This design was run with a modified .lib file in place of the original IHP SG13G2 PDK's. Gate delays, capacitances and power were changed (see the excerpt below), so these are not the results of the original IHP SG13G2. The PDK's .lef, .gds and wire RC files are unchanged.

==> config.mk <==
export PLATFORM = ihp-sg13g2
export DESIGN_NAME = data_gen_stream
export DESIGN_NICKNAME = d
export VERILOG_FILES = /design/src/rtl/data_gen_stream.sv
export SDC_FILE = /design/constraint.sdc
export NUM_CORES = 1
export LEC_CHECK = 0
export BUFFER_PORTS_ARGS = -buffer_cell sg13g2_buf_4
export CAP_MARGIN = 20
export CELL_PAD_IN_SITES_DETAIL_PLACEMENT = 0
export CELL_PAD_IN_SITES_GLOBAL_PLACEMENT = 1
export CORE_MARGIN = 20
export CORE_UTILIZATION = 46
export DETAILED_ROUTE_END_ITERATION = 10
export HOLD_SLACK_MARGIN = 0.06
export LIB_FILES = /design/modified/sg13g2_stdcell_typ_1p20V_25C.lib
export PLACE_DENSITY = 0.84
export RECOVER_POWER = 25
export SYNTH_ARGS = -nofsm -noshare
export SYNTH_HDL_FRONTEND = slang
export SYNTH_SLANG_ARGS = --single-unit
export TNS_END_PERCENT = 5
==> constraint.sdc <==
create_clock -name clk -period 1.2 [get_ports clk]
set_input_delay 0.18 -clock clk [delete_from_list [all_inputs] [get_ports clk]]
set_output_delay 0.18 -clock clk [all_outputs]
set_load 0.01 [all_outputs]
==> src/rtl/data_gen_stream.sv <==
// data_gen_stream: stream test-data generator with a valid/ready output.
// Each accepted start produces a burst of burst_len beats (0 = run until
// stop) using one of four patterns: sequential, Galois LFSR, constant or
// alternating.
// Ports:
//   clk, reset            rising-edge clock, synchronous active-high reset
//   start, stop           begin a burst (IDLE only) / abort the running burst
//   mode, seed, stride    pattern select and parameters, latched on start
//   burst_len             beats per burst, 0 = continuous
//   data_out, out_valid,
//   out_last, out_ready   output stream handshake
//   busy, done            status: RUN/DONE, one-cycle end-of-burst pulse
//   beat_count            beats accepted since the last start
module data_gen_stream #(
    parameter int unsigned       DATA_W    = 8,
    parameter int unsigned       LEN_W     = 8,
    parameter logic [DATA_W-1:0] LFSR_POLY = DATA_W'(8'hB8)
) (
    input  logic              clk,
    input  logic              reset,
    input  logic              start,
    input  logic              stop,
    input  logic [1:0]        mode,
    input  logic [DATA_W-1:0] seed,
    input  logic [DATA_W-1:0] stride,
    input  logic [LEN_W-1:0]  burst_len,
    output logic [DATA_W-1:0] data_out,
    output logic              out_valid,
    input  logic              out_ready,
    output logic              out_last,
    output logic              busy,
    output logic              done,
    output logic [LEN_W-1:0]  beat_count
);

    localparam logic [1:0] MODE_SEQ  = 2'b00;
    localparam logic [1:0] MODE_LFSR = 2'b01;
    localparam logic [1:0] MODE_CONST = 2'b10;

    typedef enum logic [1:0] {
        S_IDLE = 2'b00,
        S_RUN  = 2'b01,
        S_DONE = 2'b10
    } state_e;

    state_e            state_q, state_d;
    logic [1:0]        mode_q, mode_d;
    logic [DATA_W-1:0] seed_q, seed_d;
    logic [DATA_W-1:0] stride_q, stride_d;
    logic [LEN_W-1:0]  len_q, len_d;
    logic [DATA_W-1:0] data_q, data_d;
    logic              valid_q, valid_d;
    logic              last_q, last_d;
    logic              busy_q, busy_d;
    logic              done_q, done_d;
    logic [LEN_W-1:0]  count_q, count_d;

    logic              xfer;
    logic [LEN_W-1:0]  count_inc;

    // Pattern step applied on every accepted beat.
    function automatic logic [DATA_W-1:0] next_value(
        input logic [1:0]        m,
        input logic [DATA_W-1:0] d,
        input logic [DATA_W-1:0] sd,
        input logic [DATA_W-1:0] st
    );
        logic [DATA_W-1:0] r;
        case (m)
            MODE_SEQ:   r = d + st;
            MODE_LFSR:  r = (d >> 1) ^ (d[0] ? LFSR_POLY : '0);
            MODE_CONST: r = d;
            default:    r = (d == sd) ? ~sd : sd;
        endcase
        return r;
    endfunction

    assign xfer      = valid_q && out_ready;
    assign count_inc = count_q + LEN_W'(1);

    // State and datapath registers.
    always_ff @(posedge clk) begin
        if (reset) begin
            state_q  <= S_IDLE;
            mode_q   <= '0;
            seed_q   <= '0;
            stride_q <= '0;
            len_q    <= '0;
            data_q   <= '0;
            valid_q  <= 1'b0;
            last_q   <= 1'b0;
            busy_q   <= 1'b0;
            done_q   <= 1'b0;
            count_q  <= '0;
        end else begin
            state_q  <= state_d;
            mode_q   <= mode_d;
            seed_q   <= seed_d;
            stride_q <= stride_d;
            len_q    <= len_d;
            data_q   <= data_d;
            valid_q  <= valid_d;
            last_q   <= last_d;
            busy_q   <= busy_d;
            done_q   <= done_d;
            count_q  <= count_d;
        end
    end

    // Next-state and next-output logic.
    always_comb begin
        state_d  = state_q;
        mode_d   = mode_q;
        seed_d   = seed_q;
        stride_d = stride_q;
        len_d    = len_q;
        data_d   = data_q;
        valid_d  = valid_q;
        last_d   = last_q;
        busy_d   = busy_q;
        done_d   = 1'b0;
        count_d  = count_q;

        case (state_q)
            S_IDLE: begin
                if (start) begin
                    state_d  = S_RUN;
                    mode_d   = mode;
                    seed_d   = seed;
                    stride_d = stride;
                    len_d    = burst_len;
                    count_d  = '0;
                    valid_d  = 1'b1;
                    busy_d   = 1'b1;
                    last_d   = (burst_len == LEN_W'(1));
                    // All-zero is the LFSR lock-up state, so substitute all-ones.
                    data_d   = (mode == MODE_LFSR && seed == '0) ? '1 : seed;
                end
            end
            S_RUN: begin
                if (xfer) begin
                    count_d = count_inc;
                    data_d  = next_value(mode_q, data_q, seed_q, stride_q);
                    last_d  = (len_q != '0) && (count_inc == len_q - LEN_W'(1));
                end
                // A beat transferred alongside stop still counts above.
                if ((xfer && last_q) || stop) begin
                    state_d = S_DONE;
                    valid_d = 1'b0;
                    last_d  = 1'b0;
                    done_d  = 1'b1;
                end
            end
            S_DONE: begin
                state_d = S_IDLE;
                busy_d  = 1'b0;
            end
            default: begin
                state_d = S_IDLE;
                valid_d = 1'b0;
                last_d  = 1'b0;
                busy_d  = 1'b0;
            end
        endcase
    end

    assign data_out   = data_q;
    assign out_valid  = valid_q;
    assign out_last   = last_q;
    assign busy       = busy_q;
    assign done       = done_q;
    assign beat_count = count_q;

endmodule

==> ihp-sg13g2_excerpts/config.mk <==
# Some lines of ihp-sg13g2/config.mk
# A value set with ?= is a default, which the design's own settings replace.
export DONT_USE_CELLS += \
sg13g2_lgcp_1 \
sg13g2_sighold \
sg13g2_slgcp_1 \
sg13g2_dfrbp_2
export IO_PLACER_V ?= Metal2
export IO_PLACER_H ?= Metal3
export MIN_ROUTING_LAYER    ?= Metal2
export MAX_ROUTING_LAYER    ?= Metal5
==> ihp-sg13g2_excerpts/tech.lef <==
# Some lines of ihp-sg13g2/lef/sg13g2_tech.lef
LAYER Metal1
  TYPE ROUTING ;
  DIRECTION HORIZONTAL ;
  PITCH 0.42 ;
  WIDTH 0.16 ;
END Metal1
LAYER Metal2
  TYPE ROUTING ;
  DIRECTION VERTICAL ;
  PITCH 0.48 ;
  WIDTH 0.20 ;
END Metal2
LAYER Metal3
  TYPE ROUTING ;
  DIRECTION HORIZONTAL ;
  PITCH 0.42 ;
  WIDTH 0.20 ;
END Metal3
LAYER Metal4
  TYPE ROUTING ;
  DIRECTION VERTICAL ;
  PITCH 0.48 ;
  WIDTH 0.20 ;
END Metal4
LAYER Metal5
  TYPE ROUTING ;
  DIRECTION HORIZONTAL ;
  PITCH 0.42 ;
  WIDTH 0.20 ;
END Metal5
# Some lines of ihp-sg13g2/lef/sg13g2_stdcell.lef
SITE CoreSite
  CLASS CORE ;
  SIZE 0.48 BY 3.78 ;
END CoreSite
==> ihp-sg13g2_excerpts/setRC.tcl <==
# Some lines of ihp-sg13g2/setRC.tcl
# kohm/um and pF/um, for estimates until the routed wires are extracted.
set_layer_rc -layer Metal2 -resistance 2.53519E-03 -capacitance 1.69121E-04
set_layer_rc -layer Metal3 -resistance 1.54329E-03 -capacitance 1.82832E-04
set_layer_rc -layer Metal4 -resistance 6.31424E-04 -capacitance 1.66454E-04
set_layer_rc -layer Metal5 -resistance 6.84051E-04 -capacitance 8.57431E-05
set_wire_rc -signal -resistance 2.07259E-03 -capacitance 1.73072E-04
set_wire_rc -clock -resistance 2.48603E-03 -capacitance 1.44812E-04
==> ihp-sg13g2_excerpts/modified/cells.lib <==
/* modified .lib (not the original values) */
/* An excerpt, not the whole library; the values are the modified ones that the flow read. Cells:
   for some kinds of gate, the type with the most total area after synthesis (run 1). It also covers
   part of the worst setup path after layout (run 1). Some of that path's arcs have their delay
   table, with only the index points near the path's slews and loads. Where several tables fit an
   arc's edges, the slowest sets its delay; tables that set no delay on this path are left out.
   Further tables are examples, with their first few index points only. Everything else is left out.
   */
/* /design/modified/sg13g2_stdcell_typ_1p20V_25C.lib (modified) */
library (sg13g2_stdcell_typ_1p20V_25C) {
  delay_model : table_lookup;
  capacitive_load_unit (1,pf);
  leakage_power_unit : "1pW";
  time_unit : "1ns";
  voltage_unit : "1V";
  nom_voltage : 1.2;
  power_lut_template (POWER_7x7ds1) {
    variable_1 : input_transition_time;
    variable_2 : total_output_net_capacitance;
  }
  lu_table_template (TIMING_DELAY_7x7ds1) {
    variable_1 : input_net_transition;
    variable_2 : total_output_net_capacitance;
  }
  power_lut_template (passive_POWER_7x1ds1) {
    variable_1 : input_transition_time;
  }
  cell (sg13g2_a21oi_1) {
    area : 9.072;
    cell_leakage_power : 220.941;
    pin (Y) {
      direction : "output";
      function : "!((A1*A2)+B1)";
      max_capacitance : 0.3;
      internal_power () {
        related_pin : "B1";
        rise_power (POWER_7x7ds1) {
          index_1 ("0.0186, 0.0966, 0.174");
          index_2 ("0.001, 0.0234");
          values ( \
            "0.00160949, 0.00193062", \
            "0.00156683, 0.00175201", \
            "0.00167735, 0.00169707" \
          );
        }
      }
    }
    pin (A1) {
      direction : "input";
      capacitance : 0.00304406;
      rise_capacitance : 0.00301578;
      fall_capacitance : 0.00307234;
    }
    pin (A2) {
      direction : "input";
      capacitance : 0.00307998;
      rise_capacitance : 0.00312678;
      fall_capacitance : 0.00303319;
    }
    pin (B1) {
      direction : "input";
      capacitance : 0.00290707;
      rise_capacitance : 0.00297829;
      fall_capacitance : 0.00283587;
    }
  }
  cell (sg13g2_a221oi_1) {
    area : 14.5152;
    pin (Y) {
      direction : "output";
      function : "!((A1*A2)+(B1*B2)+C1)";
      max_capacitance : 0.3;
      timing () {
        related_pin : "B2";
        timing_sense : negative_unate;
        timing_type : combinational;
        when : "(A1 * !A2 * B1 * !C1)";
        cell_rise (TIMING_DELAY_7x7ds1) {
          index_1 ("0.0186, 0.0966");
          index_2 ("0.001, 0.0234");
          values ( \
            "0.105189, 0.300762", \
            "0.133542, 0.330838" \
          );
        }
      }
    }
    pin (A1) {
      direction : "input";
      capacitance : 0.00299622;
      rise_capacitance : 0.00297066;
      fall_capacitance : 0.00302177;
    }
    pin (A2) {
      direction : "input";
      capacitance : 0.00303249;
      rise_capacitance : 0.00308127;
      fall_capacitance : 0.00298373;
    }
    pin (B1) {
      direction : "input";
      capacitance : 0.00295378;
      rise_capacitance : 0.00294537;
      fall_capacitance : 0.00296218;
    }
    pin (B2) {
      direction : "input";
      capacitance : 0.0030508;
      rise_capacitance : 0.0031161;
      fall_capacitance : 0.0029855;
    }
    pin (C1) {
      direction : "input";
      capacitance : 0.00288446;
      rise_capacitance : 0.0029627;
      fall_capacitance : 0.00280621;
    }
  }
  cell (sg13g2_and2_1) {
    area : 9.072;
    cell_leakage_power : 231.185;
    pin (X) {
      direction : "output";
      function : "(A*B)";
      max_capacitance : 0.3;
      timing () {
        related_pin : "A";
        timing_sense : positive_unate;
        timing_type : combinational;
        cell_rise (TIMING_DELAY_7x7ds1) {
          index_1 ("0.0186, 0.0966, 0.174");
          index_2 ("0.001, 0.0234, 0.039");
          values ( \
            "0.0649715, 0.13238, 0.175209", \
            "0.0965175, 0.16488, 0.207635", \
            "0.117219, 0.186391, 0.229367" \
          );
        }
      }
    }
    pin (A) {
      direction : "input";
      capacitance : 0.00239001;
      rise_capacitance : 0.00239171;
      fall_capacitance : 0.0023883;
    }
    pin (B) {
      direction : "input";
      capacitance : 0.00238395;
      rise_capacitance : 0.00243413;
      fall_capacitance : 0.00233378;
    }
  }
  cell (sg13g2_buf_1) {
    area : 7.2576;
    cell_leakage_power : 153.341;
    pin (X) {
      direction : "output";
      function : "A";
      max_capacitance : 0.3;
      timing () {
        related_pin : "A";
        timing_sense : positive_unate;
        timing_type : combinational;
        cell_rise (TIMING_DELAY_7x7ds1) {
          index_1 ("0.0186, 0.0966");
          index_2 ("0.001, 0.0234, 0.039");
          values ( \
            "0.0332996, 0.0772611, 0.106457", \
            "0.0555928, 0.0999828, 0.129226" \
          );
        }
      }
    }
    pin (A) {
      direction : "input";
      capacitance : 0.00201442;
      rise_capacitance : 0.00204053;
      fall_capacitance : 0.0019883;
    }
  }
  cell (sg13g2_dfrbpq_1) {
    area : 48.9888;
    cell_leakage_power : 862.772;
    pin (Q) {
      direction : "output";
      function : "IQ";
      max_capacitance : 0.3;
      timing () {
        related_pin : "CLK";
        timing_sense : non_unate;
        timing_type : rising_edge;
        cell_fall (TIMING_DELAY_7x7ds1) {
          index_1 ("0.0186, 0.0966, 0.174");
          index_2 ("0.001, 0.0234");
          values ( \
            "0.121885, 0.165203", \
            "0.151596, 0.195014", \
            "0.17157, 0.214965" \
          );
        }
      }
    }
    pin (CLK) {
      direction : "input";
      capacitance : 0.00204956;
      rise_capacitance : 0.00219732;
      fall_capacitance : 0.00187718;
      internal_power () {
        rise_power (passive_POWER_7x1ds1) {
          index_1 ("0.0186, 0.0966, 0.174");
          values ( \
            "0.00883744, 0.0085284, 0.00854952" \
          );
        }
      }
    }
    pin (D) {
      direction : "input";
      capacitance : 0.00105052;
      rise_capacitance : 0.00104305;
      fall_capacitance : 0.00105799;
    }
    pin (RESET_B) {
      direction : "input";
      capacitance : 0.00376413;
      rise_capacitance : 0.00377148;
      fall_capacitance : 0.003758;
    }
    ff (IQ,IQN) {
      clear : "RESET_B'";
      clocked_on : "CLK";
      next_state : "D";
    }
  }
  cell (sg13g2_inv_1) {
    area : 5.4432;
    cell_leakage_power : 79.384;
    pin (Y) {
      direction : "output";
      function : "!(A)";
      max_capacitance : 0.3;
      timing () {
        related_pin : "A";
        timing_sense : negative_unate;
        timing_type : combinational;
        cell_rise (TIMING_DELAY_7x7ds1) {
          index_1 ("0.0186, 0.0966");
          index_2 ("0.001, 0.0234, 0.039");
          values ( \
            "0.0185082, 0.0764072, 0.115323", \
            "0.0358501, 0.114641, 0.155108" \
          );
        }
      }
    }
    pin (A) {
      direction : "input";
      capacitance : 0.00309685;
      rise_capacitance : 0.00315274;
      fall_capacitance : 0.00304097;
    }
  }
  cell (sg13g2_mux2_1) {
    area : 18.144;
    cell_leakage_power : 583.823;
    pin (X) {
      direction : "output";
      function : "(!S*A0)+(S*A1)";
      max_capacitance : 0.3;
      timing () {
        related_pin : "A0";
        timing_sense : positive_unate;
        timing_type : combinational;
        cell_rise (TIMING_DELAY_7x7ds1) {
          index_1 ("0.0186, 0.0966");
          index_2 ("0.001, 0.0234");
          values ( \
            "0.0676534, 0.128128", \
            "0.0980647, 0.158824" \
          );
        }
      }
    }
    pin (A0) {
      direction : "input";
      capacitance : 0.00275274;
      rise_capacitance : 0.00279478;
      fall_capacitance : 0.0027107;
    }
    pin (A1) {
      direction : "input";
      capacitance : 0.00285576;
      rise_capacitance : 0.00289763;
      fall_capacitance : 0.0028139;
    }
    pin (S) {
      direction : "input";
      capacitance : 0.00499981;
      rise_capacitance : 0.00504562;
      fall_capacitance : 0.00495399;
    }
  }
  cell (sg13g2_nand2_1) {
    area : 7.2576;
    cell_leakage_power : 218.551;
    pin (Y) {
      direction : "output";
      function : "!(A*B)";
      max_capacitance : 0.3;
      internal_power () {
        related_pin : "B";
        rise_power (POWER_7x7ds1) {
          index_1 ("0.0186, 0.0966");
          index_2 ("0.001, 0.0234");
          values ( \
            "0.00193733, 0.00208386", \
            "0.00178582, 0.00194866" \
          );
        }
      }
    }
    pin (A) {
      direction : "input";
      capacitance : 0.00274163;
      rise_capacitance : 0.00278126;
      fall_capacitance : 0.00270201;
    }
    pin (B) {
      direction : "input";
      capacitance : 0.00282921;
      rise_capacitance : 0.00294123;
      fall_capacitance : 0.00271719;
    }
  }
  cell (sg13g2_nand4_1) {
    area : 10.8864;
    pin (Y) {
      direction : "output";
      function : "!(A*B*C*D)";
      max_capacitance : 0.3;
      timing () {
        related_pin : "D";
        timing_sense : negative_unate;
        timing_type : combinational;
        cell_fall (TIMING_DELAY_7x7ds1) {
          index_1 ("0.0186, 0.0966");
          index_2 ("0.001, 0.0234");
          values ( \
            "0.0439668, 0.138272", \
            "0.0576608, 0.153692" \
          );
        }
      }
    }
    pin (A) {
      direction : "input";
      capacitance : 0.00272748;
      rise_capacitance : 0.00275735;
      fall_capacitance : 0.0026976;
    }
    pin (B) {
      direction : "input";
      capacitance : 0.00285982;
      rise_capacitance : 0.00295163;
      fall_capacitance : 0.00276801;
    }
    pin (C) {
      direction : "input";
      capacitance : 0.00287762;
      rise_capacitance : 0.0029815;
      fall_capacitance : 0.00277373;
    }
    pin (D) {
      direction : "input";
      capacitance : 0.00284937;
      rise_capacitance : 0.00296521;
      fall_capacitance : 0.00273355;
    }
  }
  cell (sg13g2_nor2_1) {
    area : 7.2576;
    cell_leakage_power : 106.142;
    pin (Y) {
      direction : "output";
      function : "!(A+B)";
      max_capacitance : 0.3;
      timing () {
        related_pin : "A";
        timing_sense : negative_unate;
        timing_type : combinational;
        cell_rise (TIMING_DELAY_7x7ds1) {
          index_1 ("0.0186, 0.0966, 0.174");
          index_2 ("0.001, 0.0234");
          values ( \
            "0.029783, 0.122771", \
            "0.0465835, 0.144868", \
            "0.0557123, 0.164149" \
          );
        }
      }
    }
    pin (A) {
      direction : "input";
      capacitance : 0.00218929;
      rise_capacitance : 0.00216877;
      fall_capacitance : 0.00220981;
    }
    pin (B) {
      direction : "input";
      capacitance : 0.00210172;
      rise_capacitance : 0.00215479;
      fall_capacitance : 0.00204864;
    }
  }
  cell (sg13g2_o21ai_1) {
    area : 9.072;
    cell_leakage_power : 196.292;
    pin (Y) {
      direction : "output";
      function : "!((A1+A2)*B1)";
      max_capacitance : 0.3;
      timing () {
        related_pin : "A1";
        timing_sense : negative_unate;
        timing_type : combinational;
        cell_fall (TIMING_DELAY_7x7ds1) {
          index_1 ("0.0186, 0.0966");
          index_2 ("0.001, 0.0234, 0.039");
          values ( \
            "0.047733, 0.145626, 0.212279", \
            "0.0754086, 0.181852, 0.248987" \
          );
        }
      }
    }
    pin (A1) {
      direction : "input";
      capacitance : 0.00323669;
      rise_capacitance : 0.00332561;
      fall_capacitance : 0.00314776;
    }
    pin (A2) {
      direction : "input";
      capacitance : 0.00320698;
      rise_capacitance : 0.00338644;
      fall_capacitance : 0.00302751;
    }
    pin (B1) {
      direction : "input";
      capacitance : 0.00308124;
      rise_capacitance : 0.00316764;
      fall_capacitance : 0.00299485;
    }
  }
  cell (sg13g2_or2_1) {
    area : 9.072;
    pin (X) {
      direction : "output";
      function : "(A+B)";
      max_capacitance : 0.3;
      timing () {
        related_pin : "A";
        timing_sense : positive_unate;
        timing_type : combinational;
        cell_fall (TIMING_DELAY_7x7ds1) {
          index_1 ("0.0186, 0.0966");
          index_2 ("0.001, 0.0234");
          values ( \
            "0.0797463, 0.135343", \
            "0.104996, 0.1613" \
          );
        }
      }
    }
    pin (A) {
      direction : "input";
      capacitance : 0.00264156;
      rise_capacitance : 0.00263145;
      fall_capacitance : 0.00265166;
    }
    pin (B) {
      direction : "input";
      capacitance : 0.00245792;
      rise_capacitance : 0.00251339;
      fall_capacitance : 0.00240244;
    }
  }
  cell (sg13g2_or4_1) {
    area : 14.5152;
    cell_leakage_power : 258.147;
    pin (X) {
      direction : "output";
      function : "(A+B+C+D)";
      max_capacitance : 0.3;
    }
    pin (A) {
      direction : "input";
      capacitance : 0.002769;
      rise_capacitance : 0.00278309;
      fall_capacitance : 0.00275491;
    }
    pin (B) {
      direction : "input";
      capacitance : 0.00267195;
      rise_capacitance : 0.00270951;
      fall_capacitance : 0.0026344;
    }
    pin (C) {
      direction : "input";
      capacitance : 0.0026369;
      rise_capacitance : 0.00269145;
      fall_capacitance : 0.00258236;
    }
    pin (D) {
      direction : "input";
      capacitance : 0.00254905;
      rise_capacitance : 0.00266063;
      fall_capacitance : 0.00243747;
    }
  }
  cell (sg13g2_tiehi) {
    area : 7.2576;
    cell_leakage_power : 127.165;
    pin (L_HI) {
      direction : "output";
      function : "1";
    }
  }
  cell (sg13g2_xnor2_1) {
    area : 14.5152;
    cell_leakage_power : 490.813;
    pin (Y) {
      direction : "output";
      function : "!(A^B)";
      max_capacitance : 0.3;
      timing () {
        related_pin : "A";
        timing_sense : non_unate;
        timing_type : combinational;
        cell_rise (TIMING_DELAY_7x7ds1) {
          index_1 ("0.0186, 0.0966, 0.174");
          index_2 ("0.001, 0.0234");
          values ( \
            "0.0320937, 0.109985", \
            "0.0483433, 0.128964", \
            "0.0584378, 0.145357" \
          );
        }
      }
    }
    pin (A) {
      direction : "input";
      capacitance : 0.00432878;
      rise_capacitance : 0.00435433;
      fall_capacitance : 0.00430322;
    }
    pin (B) {
      direction : "input";
      capacitance : 0.003918;
      rise_capacitance : 0.0039344;
      fall_capacitance : 0.0039016;
    }
  }
}
(results with the modified .lib)
After elaboration in Yosys (flattened, before gate mapping)
Cells that the tools add are included.
{ "totals": {"output_inout_bits": 20, "regBits": 48, "in_bits": 31} }
{ "classes": {"n_reduce_logical": 18, "addsub": 3, "n_eq_ne": 13, "bitwise_logic": 4, "muxes": 22} }
{ "op_table": {"columns": ["op", "count"], "rows": [
  ["$mux W8", 7],
  ["$pmux W8 S2", 2],
  ["$pmux W8 S3", 1],
  ["$eq A8 B8 Y1", 2],
  ["$reduce_and A3 Y1", 3],
  ["$add A8 B1 Y8 const B", 1],
  ["$add A8 B8 Y8", 1],
  ["$eq A8 B1 Y1 const B", 1],
  ["$logic_not A8 Y1", 1],
  ["$ne A2 B2 Y1 const B", 4],
  ["$not A8 Y8", 1],
  ["$reduce_bool A8 Y1", 1],
  ["$sub A8 B1 Y8 const B", 1],
  ["$xor A7 B8 Y8", 1],
  ["$eq A2 B1 Y1 const B", 3],
  ["$mux W1", 6],
  ["$pmux W1 S3", 2],
  ["$reduce_and A2 Y1", 3],
  ["$eq A2 B2 Y1 const B", 2],
  ["$logic_and A1 B1 Y1", 4],
  ["$logic_not A2 Y1", 2],
  ["$mux W2", 2],
  ["$pmux W2 S2", 1],
  ["$reduce_and A4 Y1", 1],
  ["other kinds (6)", 7]
]} }

Longest topological paths before layout
Gate-level depths: netlist (run 1).
{ "logic_depth": {"word_depth": 6, "mapped_depth": 9, "ltp_nobuf": 6} }

Least setup slack after synthesis (run 1)
No wires, ideal clock.
{ "synth_path": {"path_kind": "flip-flop to flip-flop", "startpoint": "reg data_q[0] (netlist: data_out[0])", "endpoint": "reg data_q[4] (netlist: data_out[4])", "arrival_ns": 0.928, "required_time_ns": 1.092, "n_path_buf": 2, "path_slack_ns": 0.165, "setup_time_ns": 0.108, "stages_incl_launch_ff": 9, "synth_period_minus_slack_ns": 1.035, "path_cell_list": "dfrbpq_1 > buf_16 > and2_2 > a221oi_1 > buf_2 > a21oi_2 > or3_1 > a21o_1 > a221oi_1"} }
{ "synth_via": {"elab_chain_cells": 5, "word_cells_on_any_way": 8} }
{ "synth_rtl": {"columns": ["element", "line", "source"], "rows": [
  ["start: declaration", "51", "logic [DATA_W-1:0] data_q, data_d;"],
  ["start signal: assignment", "101", "data_q <= data_d;"],
  ["parallel branches: the longest is 2 deep, another holds $add A8 B8 Y8", null, null],
  ["$pmux W8 S3 (*)", "69", "case (m)"],
  ["$mux W8 (*)", "141", "if (xfer) begin"],
  ["$pmux W8 S2 (*)", "124", "case (state_q)"]
]} }
Mark *: on every way between the ends. The select of a mux whose other input is x is not followed.
A chain may end at the register's enable or synchronous reset.

Worst setup path in the final report (run 1)
{ "layout_path": {"startpoint": "reg data_q[1] (netlist: data_out[1])", "endpoint": "reg data_q[7] (netlist: data_out[7])"} }
{ "layout_via": {"elab_chain_cells": 5, "word_cells_on_any_way": 6} }
{ "layout_rtl": {"columns": ["element", "line"], "rows": [
  ["parallel branches: the longest is 2 deep, another holds $add A8 B8 Y8", null],
  ["$pmux W8 S3 (*)", "69"],
  ["$mux W8 (*)", "141"],
  ["$pmux W8 S2 (*)", "124"]
]} }
Marks and branches as above.

Cells and area after synthesis (run 1), for the excerpt's cell types
{ "synth_cell_usage": {"columns": ["cell", "count", "total_area_um2"], "rows": [
  ["dfrbpq_1", 48, 2351.5],
  ["nand2_1", 73, 529.8],
  ["a21oi_1", 48, 435.5],
  ["xnor2_1", 24, 348.4],
  ["o21ai_1", 33, 299.4],
  ["buf_1", 38, 275.8],
  ["nor2_1", 30, 217.7],
  ["nand4_1", 11, 119.8],
  ["a221oi_1", 8, 116.1],
  ["or4_1", 6, 87.1],
  ["and2_1", 9, 81.6],
  ["inv_1", 13, 70.8],
  ["mux2_1", 3, 54.4],
  ["or2_1", 3, 27.2],
  ["tiehi", 1, 7.3],
  ["other types (20)", 108, 1264.4],
  ["total", 456, 6286.6]
]} }

Worst setup path after layout (run 1), arc by arc
Loads are pin plus wire capacitance. Wire resistance can move a delay away from a plain table lookup.
{ "layout_path_start": {"path_kind": "flip-flop to flip-flop", "launch_clk_at_ns": 0.1405} }
{ "layout_arcs": {"columns": ["cell", "arc", "edges", "input_wire_delay_ns", "in_slew_ns", "fanout", "load_cap_pF", "cell_delay_ns"], "rows": [
  ["dfrbpq_1", "CLK->Q", "rise->fall", 0.0000, 0.0278, 6, 0.0229, 0.1676],
  ["or2_1", "A->X", "fall->fall", 0.0002, 0.0608, 1, 0.0038, 0.1003],
  ["a221oi_1", "B2->Y", "fall->rise", 0.0000, 0.0261, 1, 0.0065, 0.1559],
  ["buf_2", "A->X", "rise->rise", 0.0001, 0.1436, 2, 0.0157, 0.0878],
  ["buf_1", "A->X", "rise->rise", 0.0003, 0.0310, 4, 0.0177, 0.0696],
  ["o21ai_1", "A1->Y", "rise->fall", 0.0002, 0.0535, 3, 0.0134, 0.1166],
  ["o21ai_1", "A2->Y", "fall->rise", 0.0002, 0.1068, 2, 0.0072, 0.1404],
  ["a21o_1", "A1->X", "rise->rise", 0.0000, 0.1204, 1, 0.0041, 0.1316],
  ["nand4_1", "D->Y", "rise->fall", 0.0000, 0.0340, 1, 0.0014, 0.0483]
]} }
{ "layout_path_end": {"arrival_ns": 1.1597, "required_time_ns": 1.2566, "path_slack_ns": 0.0969} }

(results with the modified .lib)
==> impl_metrics.yaml, run 1 <==
critical_path:
  crit_chain: "or2_1, a221oi_1, buf_2, buf_1, o21ai_1, o21ai_1, a21o_1, nand4_1"
  cp_data_arrival_time_ns: 1.16
  slowest_stage: "dfrbpq_1"
  worstSetupEndpointType: "flip-flop"
  slowest_delay_ns: 0.17
  crit_type: "reg2reg"
  critPathMaxFanout: 6
  cp_common_cell: "o21ai_1"
  worst_ep_required_time_ns: 1.26
  crit_path_start_kind: "flip-flop"
cts:
  clock-sinks: 48
  cts_tree: "built"
  cts-root-buf: "buf_4"
  clock_latency_ns: 0.15
  clock_path_buffers: 2
  cts_buffers: 9
  htree_levels: 3
  clkTransAtPathRegs_ns: 0.03
layout:
  fin_nets: 587
  nFillCells: 783
  n_antenna_cell: 0
  syn2layout_area_growth_pct: 16.2
  drive_above_1_share: 0.0921
floorplanning:
  start_util: 0.475
  io_pins: 51
  core.rowCount: 30
  die_x_um: 157
  die_h_um: 157
  core_area_mm2: 0.0132
  taps: 0
  die-area_mm2: 0.0246
drt:
  drt_iter0_markers: 199
  wl_metal2_um: 6400
  vias_per_cell: 6.09
  vias: 3373
  drc_errors: 0
  firstDrtPassIters: 4
  dr_wl_metal4_um: 509
  post_drt_wl_per_cell_um: 24.8
  final_antenna_net_count: 0
  wl_metal3_um: 6850
  wirelength_um: 13800
power:
  p_per_area_mw_per_mm2: 422
  vdd_ir_drop_max_v: 0.00486
  finalPower_uw: 3080
  p_leak_uw: 0.822
logic_synthesis:
  synthFlopType: "dfrbpq_1"
  avgSynthCellArea_um2: 13.8
  ys_types: 35
  yosysSeqAreaShare: 0.374
  synthXorXnorAreaFrac: 0.0808
  syn-cell-area_mm2: 0.00629
  yosys-mux-area-fraction: 0.0147
  yosysMostFrequentCell: "nand2_1"
  synth-simple-area-share: 0.289
  synth.largest_area_cell: "dfrbpq_1"
  ys_ff_latch: 48
  synth_compound_area_frac: 0.162
  synthTopCellsByArea: "dfrbpq_1 37%, nand2_1 8.4%, a21oi_1 6.9%"
  ys.warnings.count: 1
  synth_comb_area_leader: "simple AND/OR/NAND/NOR gates"
  synthesis.instances: 456
  synth_common_cells: "73 x nand2_1, 48 x a21oi_1, 48 x dfrbpq_1"
  synth.top_cell.area_share: 0.374
timing:
  fmaxAchievable_ghz: 0.907
  setup_viol: 0
  rsz0062_at_grt: "false"
  tightest_slew_ns: 0.249
  fanout_violations: 0
  setup_slack_ns: 0.0969
  final.setup_skew_ns: 0.00702
  fin_crit_ns: 1.10
  slew_viol_final: 0
  timing.slew.headroom: 0.901
  tns_ns: 0
  min_period_over_period: 0.919
  final-hold-violation-count: 0
flow_run:
  drv_cap: 0
global_routing:
  antenna_found_initial: 0
  grt_overflow_total: 0
  grt_pass1_vias: 3551
  grt_util_all_layers: 0.0778
  grt_pass1_wl_um: 21600
  grt_max_degree: 9
status:
  status: "finished clean"
hold_path:
  min_path_type: "in2reg"
placed_design:
  gp_congestion: 0.513
  dp_hpwl_um: 11200
  portBuffers: 50
  dpl_worst_slack_ns: 0.111
## power breakdown
part / internal (µW) / switching, µW / total (µW)
Clock: 249 / 311 / 560
Combinational: 263 / 360 / 623
Sequential: 1830 / 72.4 / 1900
## cells by family after synthesis
kind of cell,Yosys count
buf+inv,61
other cells,1
simple gates,204
xor+xnor,35
flops,48
mux,4
compound gates,103
## layout by cell type (no fill, tap or decap), drive strengths merged
| cell | instances |
|---|---|
| a21o | 5 |
| a21oi | 50 |
| a221oi | 8 |
| a22oi | 7 |
| and2 | 10 |
| and3 | 3 |
| and4 | 4 |
| buf | 91 |
| dfrbpq | 48 |
| dlygate4sd2 | 8 |
| inv | 13 |
| mux2 | 3 |
| mux4 | 1 |
| nand2 | 73 |
| nand2b | 9 |
| nand3 | 11 |
| nand3b | 2 |
| nand4 | 11 |
| nor2 | 30 |
| nor2b | 8 |
| nor3 | 15 |
| nor4 | 13 |
| o21ai | 33 |
| or2 | 3 |
| or3 | 6 |
| or4 | 6 |
| tiehi | 48 |
| xnor2 | 24 |
| xor2 | 11 |
## per-layer routing
| metal | vias up | part of all wire | track usage |
|---|---|---|---|
| Metal1 | 1753 | - | - |
| Metal2 | 1541 | 0.46 | 0.178 |
| Metal3 | 79 | 0.50 | 0.137 |
| Metal4 | 0 | 0.037 | 0 |
| Metal5 | - | 0 | 0 |
## area by class of cell
type | instances | area, µm² | share of cell area
inverter | 13 | 70.8 | 0.00968
sequential | 48 | 2350 | 0.322
timing repair buffer | 90 | 969 | 0.133
clock buffer | 9 | 131 | 0.0179
tie | 48 | 348 | 0.0477
multi-input combinational | 346 | 3440 | 0.470
## per-stage QoR
stage,util,cells,hold slack [ns],area (µm²)
detailed placement,0.546,544,0.231,7220
global route,0.553,554,0.137,7310
global placement,0.546,544,0.224,7220
finish,0.553,554,0.150,7310
CTS,0.555,553,0.142,7350
floorplan,-,503,0.215,6630
## critical path: cells and delay by family (launching register included)
family	cells	cell delay, ns
flip-flops	1	0.17
buffers and inverters	2	0.16
AO/OA/AOI/OAI	4	0.55
AND/OR/NAND/NOR	2	0.15
## repair_timing
| action | CTS | global route |
|---|---|---|
| hold buffers | 0 | 0 |
| gates resized for setup | 0 | 1 |
| setup endpoints to repair | 0 | 1 |
| endpoints found under the hold margin | 0 | 0 |
| setup buffers | 0 | 1 |
## flip-flops by register name, summed over array words and instances, names as in the netlist, 2 cells and up
name,count
stride_q,8
data_out,8
beat_count,8
state_q,2
seed_q,8
mode_q,2
len_q,8
## path summary, 6_finish.rpt
| check | startpoint | end | slack (ns) | depth (start not counted) |
|---|---|---|---|---|
| worst max-delay path | data_out[1] | data_out[7] | 0.1 | 8 |
| worst min-delay path | reset | len_q[2] | 0.15 | 2 |
| worst max register to register | data_out[1] | data_out[7] | 0.1 | 8 |
| worst min register to register | busy | busy | 0.23 | 2 |
No activity file was read; power rests on OpenSTA's default activity.
==> run 2, diff against run 1 <==
--- a/config.mk
+++ b/config.mk
@@ -11,7 +11,9 @@
 export CELL_PAD_IN_SITES_GLOBAL_PLACEMENT = 1
 export CORE_MARGIN = 20
 export CORE_UTILIZATION = 46
+export CTS_BUF_LIST = sg13g2_buf_8 sg13g2_buf_16
 export DETAILED_ROUTE_END_ITERATION = 10
+export GPL_TIMING_DRIVEN = 0
 export HOLD_SLACK_MARGIN = 0.06
 export LIB_FILES = /design/modified/sg13g2_stdcell_typ_1p20V_25C.lib
 export PLACE_DENSITY = 0.84
(results with the modified .lib)
==> run 2 against run 1 <==
  * Clock power increased by 50%
  * Critical path depth increased by 2
  * Flip-flop and latch count unchanged
  * Total power increased by 11%
  * Global-route usage up 0.63 points
  * Register-to-register slack worse by 0.06 ns
==> impl_metrics.yaml, run 2 (synthesis gave the netlist of run 1 again) <==
status:
  status: "finished clean"
layout:
  nFillCells: 752
  drive_above_1_share: 0.104
  mostFrequentLayoutCells: "73 x buf_1, 73 x nand2_1, 48 x a21oi_1, 48 x tiehi, 47 x dfrbpq_1"
  n_antenna_cell: 0
  syn2layout_area_growth_pct: 23.1
  fin_nets: 622
  design_area_mm2: 0.00774
drt:
  final_antenna_net_count: 0
  drt_iter0_markers: 190
  wirelength_um: 14500
  post_drt_wl_per_cell_um: 24.7
  drc_errors: 0
  vias_per_cell: 5.85
  vias: 3444
  firstDrtPassIters: 4
timing:
  fmaxAchievable_ghz: 0.859
  setup_viol: 0
  tightest_slew_ns: 0.266
  timing.slew.headroom: 0.894
  fanout_violations: 0
  final-hold-violation-count: 0
  slew_viol_final: 0
  fin_crit_ns: 1.16
  whs_ns: 0.193
  rsz0062_at_grt: "true"
  min_period_over_period: 0.970
  final.setup_skew_ns: 0.00213
global_routing:
  grt_overflow_total: 0
  grt_pass1_vias: 3609
  grt_util_all_layers: 0.0841
  antenna_found_initial: 0
  grt_pass1_wl_um: 23300
  grt_max_degree: 9
hold_path:
  hold_end: "stride_q[7]"
  min_from: "stride[7]"
  min_path_type: "in2reg"
  hold_path_depth: 3
power:
  p_sw_frac: 0.231
  p_leak_uw: 0.777
  power_switching_uw: 794
  pwr-share-comb: 0.208
  clkPwrFrac: 0.245
  vdd_ir_drop_max_v: 0.0100
  p_per_area_mw_per_mm2: 443
  pwr-share-seq: 0.547
  p_int_uw: 2640
floorplanning:
  die_h_um: 157
  start_util: 0.475
  taps: 0
  die_x_um: 157
  core_area_mm2: 0.0132
  io_pins: 51
  die-area_mm2: 0.0246
  core.rowCount: 30
critical_path:
  crit_type: "reg2reg"
  timing.rr.start: "data_out[0]"
  slowest_delay_ns: 0.16
  r2r_cells: 10
  crit_chain: "buf_16, buf_16, and2_2, a221oi_1, buf_2, buf_1, o21ai_1, o21ai_1, a21o_1, nand4_1"
  crit_path_start_kind: "flip-flop"
  r2r_slack_ns: 0.04
  worst_ep_required_time_ns: 1.21
  slowest_stage: "a221oi_1"
  r2r-end: "data_out[7]"
  cp_data_arrival_time_ns: 1.18
  critPathMaxFanout: 8
  worstSetupEndpointType: "flip-flop"
placed_design:
  dpl_cell_area_mm2: 0.00748
  dp_hpwl_um: 11900
  gp_congestion: 0.514
  portBuffers: 50
cts:
  htree_levels: 3
  cts_tree: "built"
  clock_path_buffers: 2
  clkTransAtPathRegs_ns: 0.02
  cts_hold_buf: 0
  cts_buffers: 9
  cts-root-buf: "buf_8"
  clock-sinks: 48
  clock_latency_ns: 0.11
flow_run:
  drv_cap: 0
[run 2: worst max-delay path by stage]
stage                      startpoint          end  slack, ns  depth (start not counted)
after floorplan           data_out[0]  data_out[4]       0.16                          8
after global placement    data_out[0]  data_out[4]       0.05                          8
after detailed placement  data_out[0]  data_out[4]      -0.12                          9
after CTS                 data_out[0]  data_out[4]       0.01                          9
after global routing      data_out[0]  data_out[7]      -0.01                         10
final                     data_out[0]  data_out[7]       0.04                         10
[run 2: final cells by class]
class                   instances  area [µm²]  area share
plain buffers                  48         423      0.0546
inverters                      13        70.8     0.00914
tie cells                      48         348      0.0450
repair buffers                 77         894       0.116
multi-input cells             346        3440       0.444
flip-flops and latches         48        2350       0.304
clock buffers                   9         212      0.0274
[run 2: metal layers]
| layer | wire length, µm | global-route usage | part of all wire | up-vias |
|---|---|---|---|---|
| Metal5 | 0 | 0 | 0 | - |
| Metal1 | - | - | - | 1824 |
| Metal2 | 7060 | 0.195 | 0.49 | 1547 |
| Metal3 | 7080 | 0.147 | 0.49 | 73 |
| Metal4 | 385 | 0 | 0.026 | 0 |
[run 2: per-stage QoR]
| stage | std cells | setup slack, ns | total power (µW) | TNS [ns] | util |
|---|---|---|---|---|---|
| floorplan | 503 | 0.165 | 2320 | 0 | - |
| global placement | 553 | 0.0493 | 2550 | 0 | 0.556 |
| detailed placement | 571 | -0.122 | 2580 | -0.265 | 0.566 |
| CTS | 586 | 0.0136 | 3460 | 0 | 0.586 |
| global route | 589 | -0.0136 | 3620 | -0.0205 | 0.585 |
| finish | 589 | 0.0364 | 3430 | 0 | 0.585 |
[run 2: power groups by stage]
stage	combinational (µW)	clock, µW	sequential [µW]
6_report	712	842	1880
5_1_grt	789	945	1880
4_1_cts	701	880	1880
3_5_place_dp	693	0	1890
3_3_place_gp	663	0	1890
2_1_floorplan	439	0	1880
[run 2: timing repair]
item / in CTS / in global routing
setup endpoints to repair: 4 / 5
setup buffers: 6 / 3
pin swaps: 5 / 7
resized for setup: 2 / 4
[run 2: critical path: cells and delay by family (launching register included)]
kind	cells	cell delay (ns)
AO/OA/AOI/OAI	4	0.56
AND/OR/NAND/NOR	2	0.13
flip-flops	1	0.15
buffers and inverters	4	0.24
==> run 3, diff against run 2 <==
--- a/config.mk
+++ b/config.mk
@@ -5,18 +5,19 @@
 export SDC_FILE = /design/constraint.sdc
 export NUM_CORES = 1
 export LEC_CHECK = 0
+export ABC_AREA = 1
 export BUFFER_PORTS_ARGS = -buffer_cell sg13g2_buf_4
 export CAP_MARGIN = 20
 export CELL_PAD_IN_SITES_DETAIL_PLACEMENT = 0
 export CELL_PAD_IN_SITES_GLOBAL_PLACEMENT = 1
 export CORE_MARGIN = 20
-export CORE_UTILIZATION = 46
+export CORE_UTILIZATION = 44
 export CTS_BUF_LIST = sg13g2_buf_8 sg13g2_buf_16
 export DETAILED_ROUTE_END_ITERATION = 10
 export GPL_TIMING_DRIVEN = 0
 export HOLD_SLACK_MARGIN = 0.06
 export LIB_FILES = /design/modified/sg13g2_stdcell_typ_1p20V_25C.lib
-export PLACE_DENSITY = 0.84
+export PLACE_DENSITY = 0.8
 export RECOVER_POWER = 25
 export SYNTH_ARGS = -nofsm -noshare
 export SYNTH_HDL_FRONTEND = slang
(results with the modified .lib)
==> run 3 against run 2 <==
  * First-iteration DRC count down 8.4%
  * Combinational power decreased by 19%
  * Via count down 19%
  * Utilization down 2.7 points
  * Largest power group unchanged
==> impl_metrics.yaml, run 3 <==
cts:
  clkTransAtPathRegs_ns: 0.02
  clock_path_buffers: 2
  clock-sinks: 48
  cts_resized: 0
  htree_levels: 3
  cts_buffers: 9
  cts_tree: "built"
  clock_latency_ns: 0.11
  cts_hold_buf: 0
  postCtsSetupRepairBufs: 0
  cts-root-buf: "buf_8"
timing:
  rsz0062_at_grt: "false"
  fanout_violations: 0
  min_period_over_period: 0.818
  fmaxAchievable_ghz: 1.02
  setup_viol: 0
  tns_ns: 0
  final-hold-violation-count: 0
  fin_crit_ns: 0.981
  tightest_slew_ns: 0.182
  setup_slack_ns: 0.219
  final.setup_skew_ns: 0.00170
  whs_ns: 0.180
  timing.slew.headroom: 0.928
  slew_viol_final: 0
logic_synthesis:
  ys.warnings.count: 1
  synth.largest_area_cell: "dfrbpq_1"
  yosysMostFrequentCell: "inv_1"
  synthTopCellsByArea: "dfrbpq_1 42%, nand2_1 7.8%, o21ai_1 7.8%"
  ys_ff_latch: 48
  synthesis.instances: 408
  ys_types: 28
  avgSynthCellArea_um2: 13.6
  yosysSeqAreaShare: 0.424
  synthFlopType: "dfrbpq_1"
  synth.top_cell.area_share: 0.424
  synth_common_cells: "61 x inv_1, 60 x nand2_1, 48 x dfrbpq_1, 48 x o21ai_1, 34 x a21oi_1"
  syn-cell-area_mm2: 0.00555
drt:
  vias_per_cell: 5.30
  post_drt_wl_per_cell_um: 22.2
  wl_metal3_um: 5400
  final_antenna_net_count: 0
  wirelength_um: 11700
  dr_wl_metal4_um: 438
  wl_metal2_um: 5900
  drc_errors: 0
  firstDrtPassIters: 4
  vias: 2799
  drt_iter0_markers: 174
placed_design:
  dpl_cell_area_mm2: 0.00672
  gp_congestion: 0.515
  dp_hpwl_um: 9470
  dpl_worst_slack_ns: 0.209
  portBuffers: 50
layout:
  design_area_mm2: 0.00684
  n_antenna_cell: 0
  fin_nets: 561
  final_common_cell: "inv_1"
  multi_input_area_mm2: 0.00267
  nFillCells: 729
  drive_above_1_share: 0.134
  mostFrequentLayoutCells: "61 x inv_1, 60 x nand2_1, 48 x o21ai_1, 48 x dfrbpq_1, 48 x tiehi"
  seq_area_mm2: 0.00235
  syn2layout_area_growth_pct: 23.3
floorplanning:
  die_h_um: 152
  die-area_mm2: 0.0232
  taps: 0
  start_util: 0.453
  io_pins: 51
  core_area_mm2: 0.0123
  die_x_um: 152
  core.rowCount: 29
power:
  pwr-share-comb: 0.172
  p_int_uw: 2590
  p_leak_uw: 0.764
  clkPwrFrac: 0.255
  p_sw_frac: 0.227
  p_per_area_mw_per_mm2: 489
  finalPower_uw: 3350
  vdd_ir_drop_max_v: 0.00538
  pwr-share-seq: 0.574
  power_switching_uw: 759
critical_path:
  slowest_delay_ns: 0.16
  cp_data_arrival_time_ns: 1.00
  worst_ep_required_time_ns: 1.22
  crit_chain: "inv_2, nor2_2, inv_2, nor2_2, nor2_2, inv_4, nand2_2, inv_4, buf_1, nand3_1, a21o_1, inv_1"
  slowest_stage: "dfrbpq_1"
  worstSetupEndpointType: "flip-flop"
  critPathBufInv: 6
  cp_common_cell: "nor2_2"
  crit_cells: 12
  crit_type: "reg2reg"
  r2r_cells: 12
  critPathMaxFanout: 8
  crit_path_start_kind: "flip-flop"
  crit_family: "simple AND/OR/NAND/NOR gates"
global_routing:
  grt_util_all_layers: 0.0705
  grt_pass1_vias: 2886
  grt_max_degree: 9
  grt_overflow_total: 0
  grt_pass1_wl_um: 18400
  antenna_found_initial: 0
status:
  status: "finished clean"
hold_path:
  min_path_type: "in2reg"
  hold_path_depth: 2
flow_run:
  drv_cap: 0
==> run 3: changes by cell type in the layout (fill, tap and decap cells not counted), moves of 13 or more <==
cell | previous run | this run
inv_1 | 13 | 61
buf_1 | 73 | 36
nor2_1 | 29 | 11
o21ai_1 | 33 | 48
a21oi_1 | 48 | 34
nand2_1 | 73 | 60
==> run 3: cell families (layout without fill, tap and decap cells) <==
kind of cell	count (synthesis)	after routing	share of synthesized area
flip-flops	48	48	0.424
XOR/XNOR	40	40	0.105
AO/OA/AOI/OAI	89	89	0.149
buffers and inverters	83	156	0.0945
other	1	48	0.00131
AND/OR/NAND/NOR	147	147	0.227
==> run 3: path summary, 6_finish.rpt <==
path                            startpoint           to  slack (ns)
worst max register to register  state_q[0]  data_out[1]        0.22
worst max-delay path            state_q[0]  data_out[1]        0.22
worst min register to register  state_q[0]    out_valid        0.24
worst min-delay path                 reset   state_q[0]        0.18
==> run 3: area by class of cell <==
| cell class | count | share of cell area |
|---|---|---|
| plain buffers | 13 | 0.0175 |
| clock buffers | 9 | 0.0310 |
| inverters | 70 | 0.0591 |
| multi-input cells | 276 | 0.390 |
| flip-flops and latches | 48 | 0.344 |
| tie cells | 48 | 0.0509 |
| repair buffers | 64 | 0.108 |
==> run 3: through the flow <==
step	std cells	util
2_1_floorplan	455	-
3_3_place_gp	505	0.540
3_5_place_dp	519	0.548
4_1_cts	528	0.565
5_1_grt	528	0.558
6_report	528	0.558
==> run 3: power groups by stage <==
stage	registers (µW)	logic (µW)	clock network, µW
after CTS	1920	589	885
after floorplan	1920	365	0
final	1920	574	852
after global placement	1930	559	0
after detailed placement	1930	585	0
after global routing	1930	647	949
==> run 3: worst register-to-register path: stages, from the launching register on <==
cell and delay, ns:
dfrbpq_1 0.16, inv_2 0.03, nor2_2 0.04, inv_2 0.05, nor2_2 0.07, nor2_2 0.06
inv_4 0.04, nand2_2 0.09, inv_4 0.04, buf_1 0.12, nand3_1 0.07, a21o_1 0.11
inv_1 0.02
==> run 3: layer usage <==
layer	GRT usage	part of all wire
Metal5	0	0
Metal2	0.172	0.50
Metal3	0.115	0.46
Metal4	0.00138	0.037
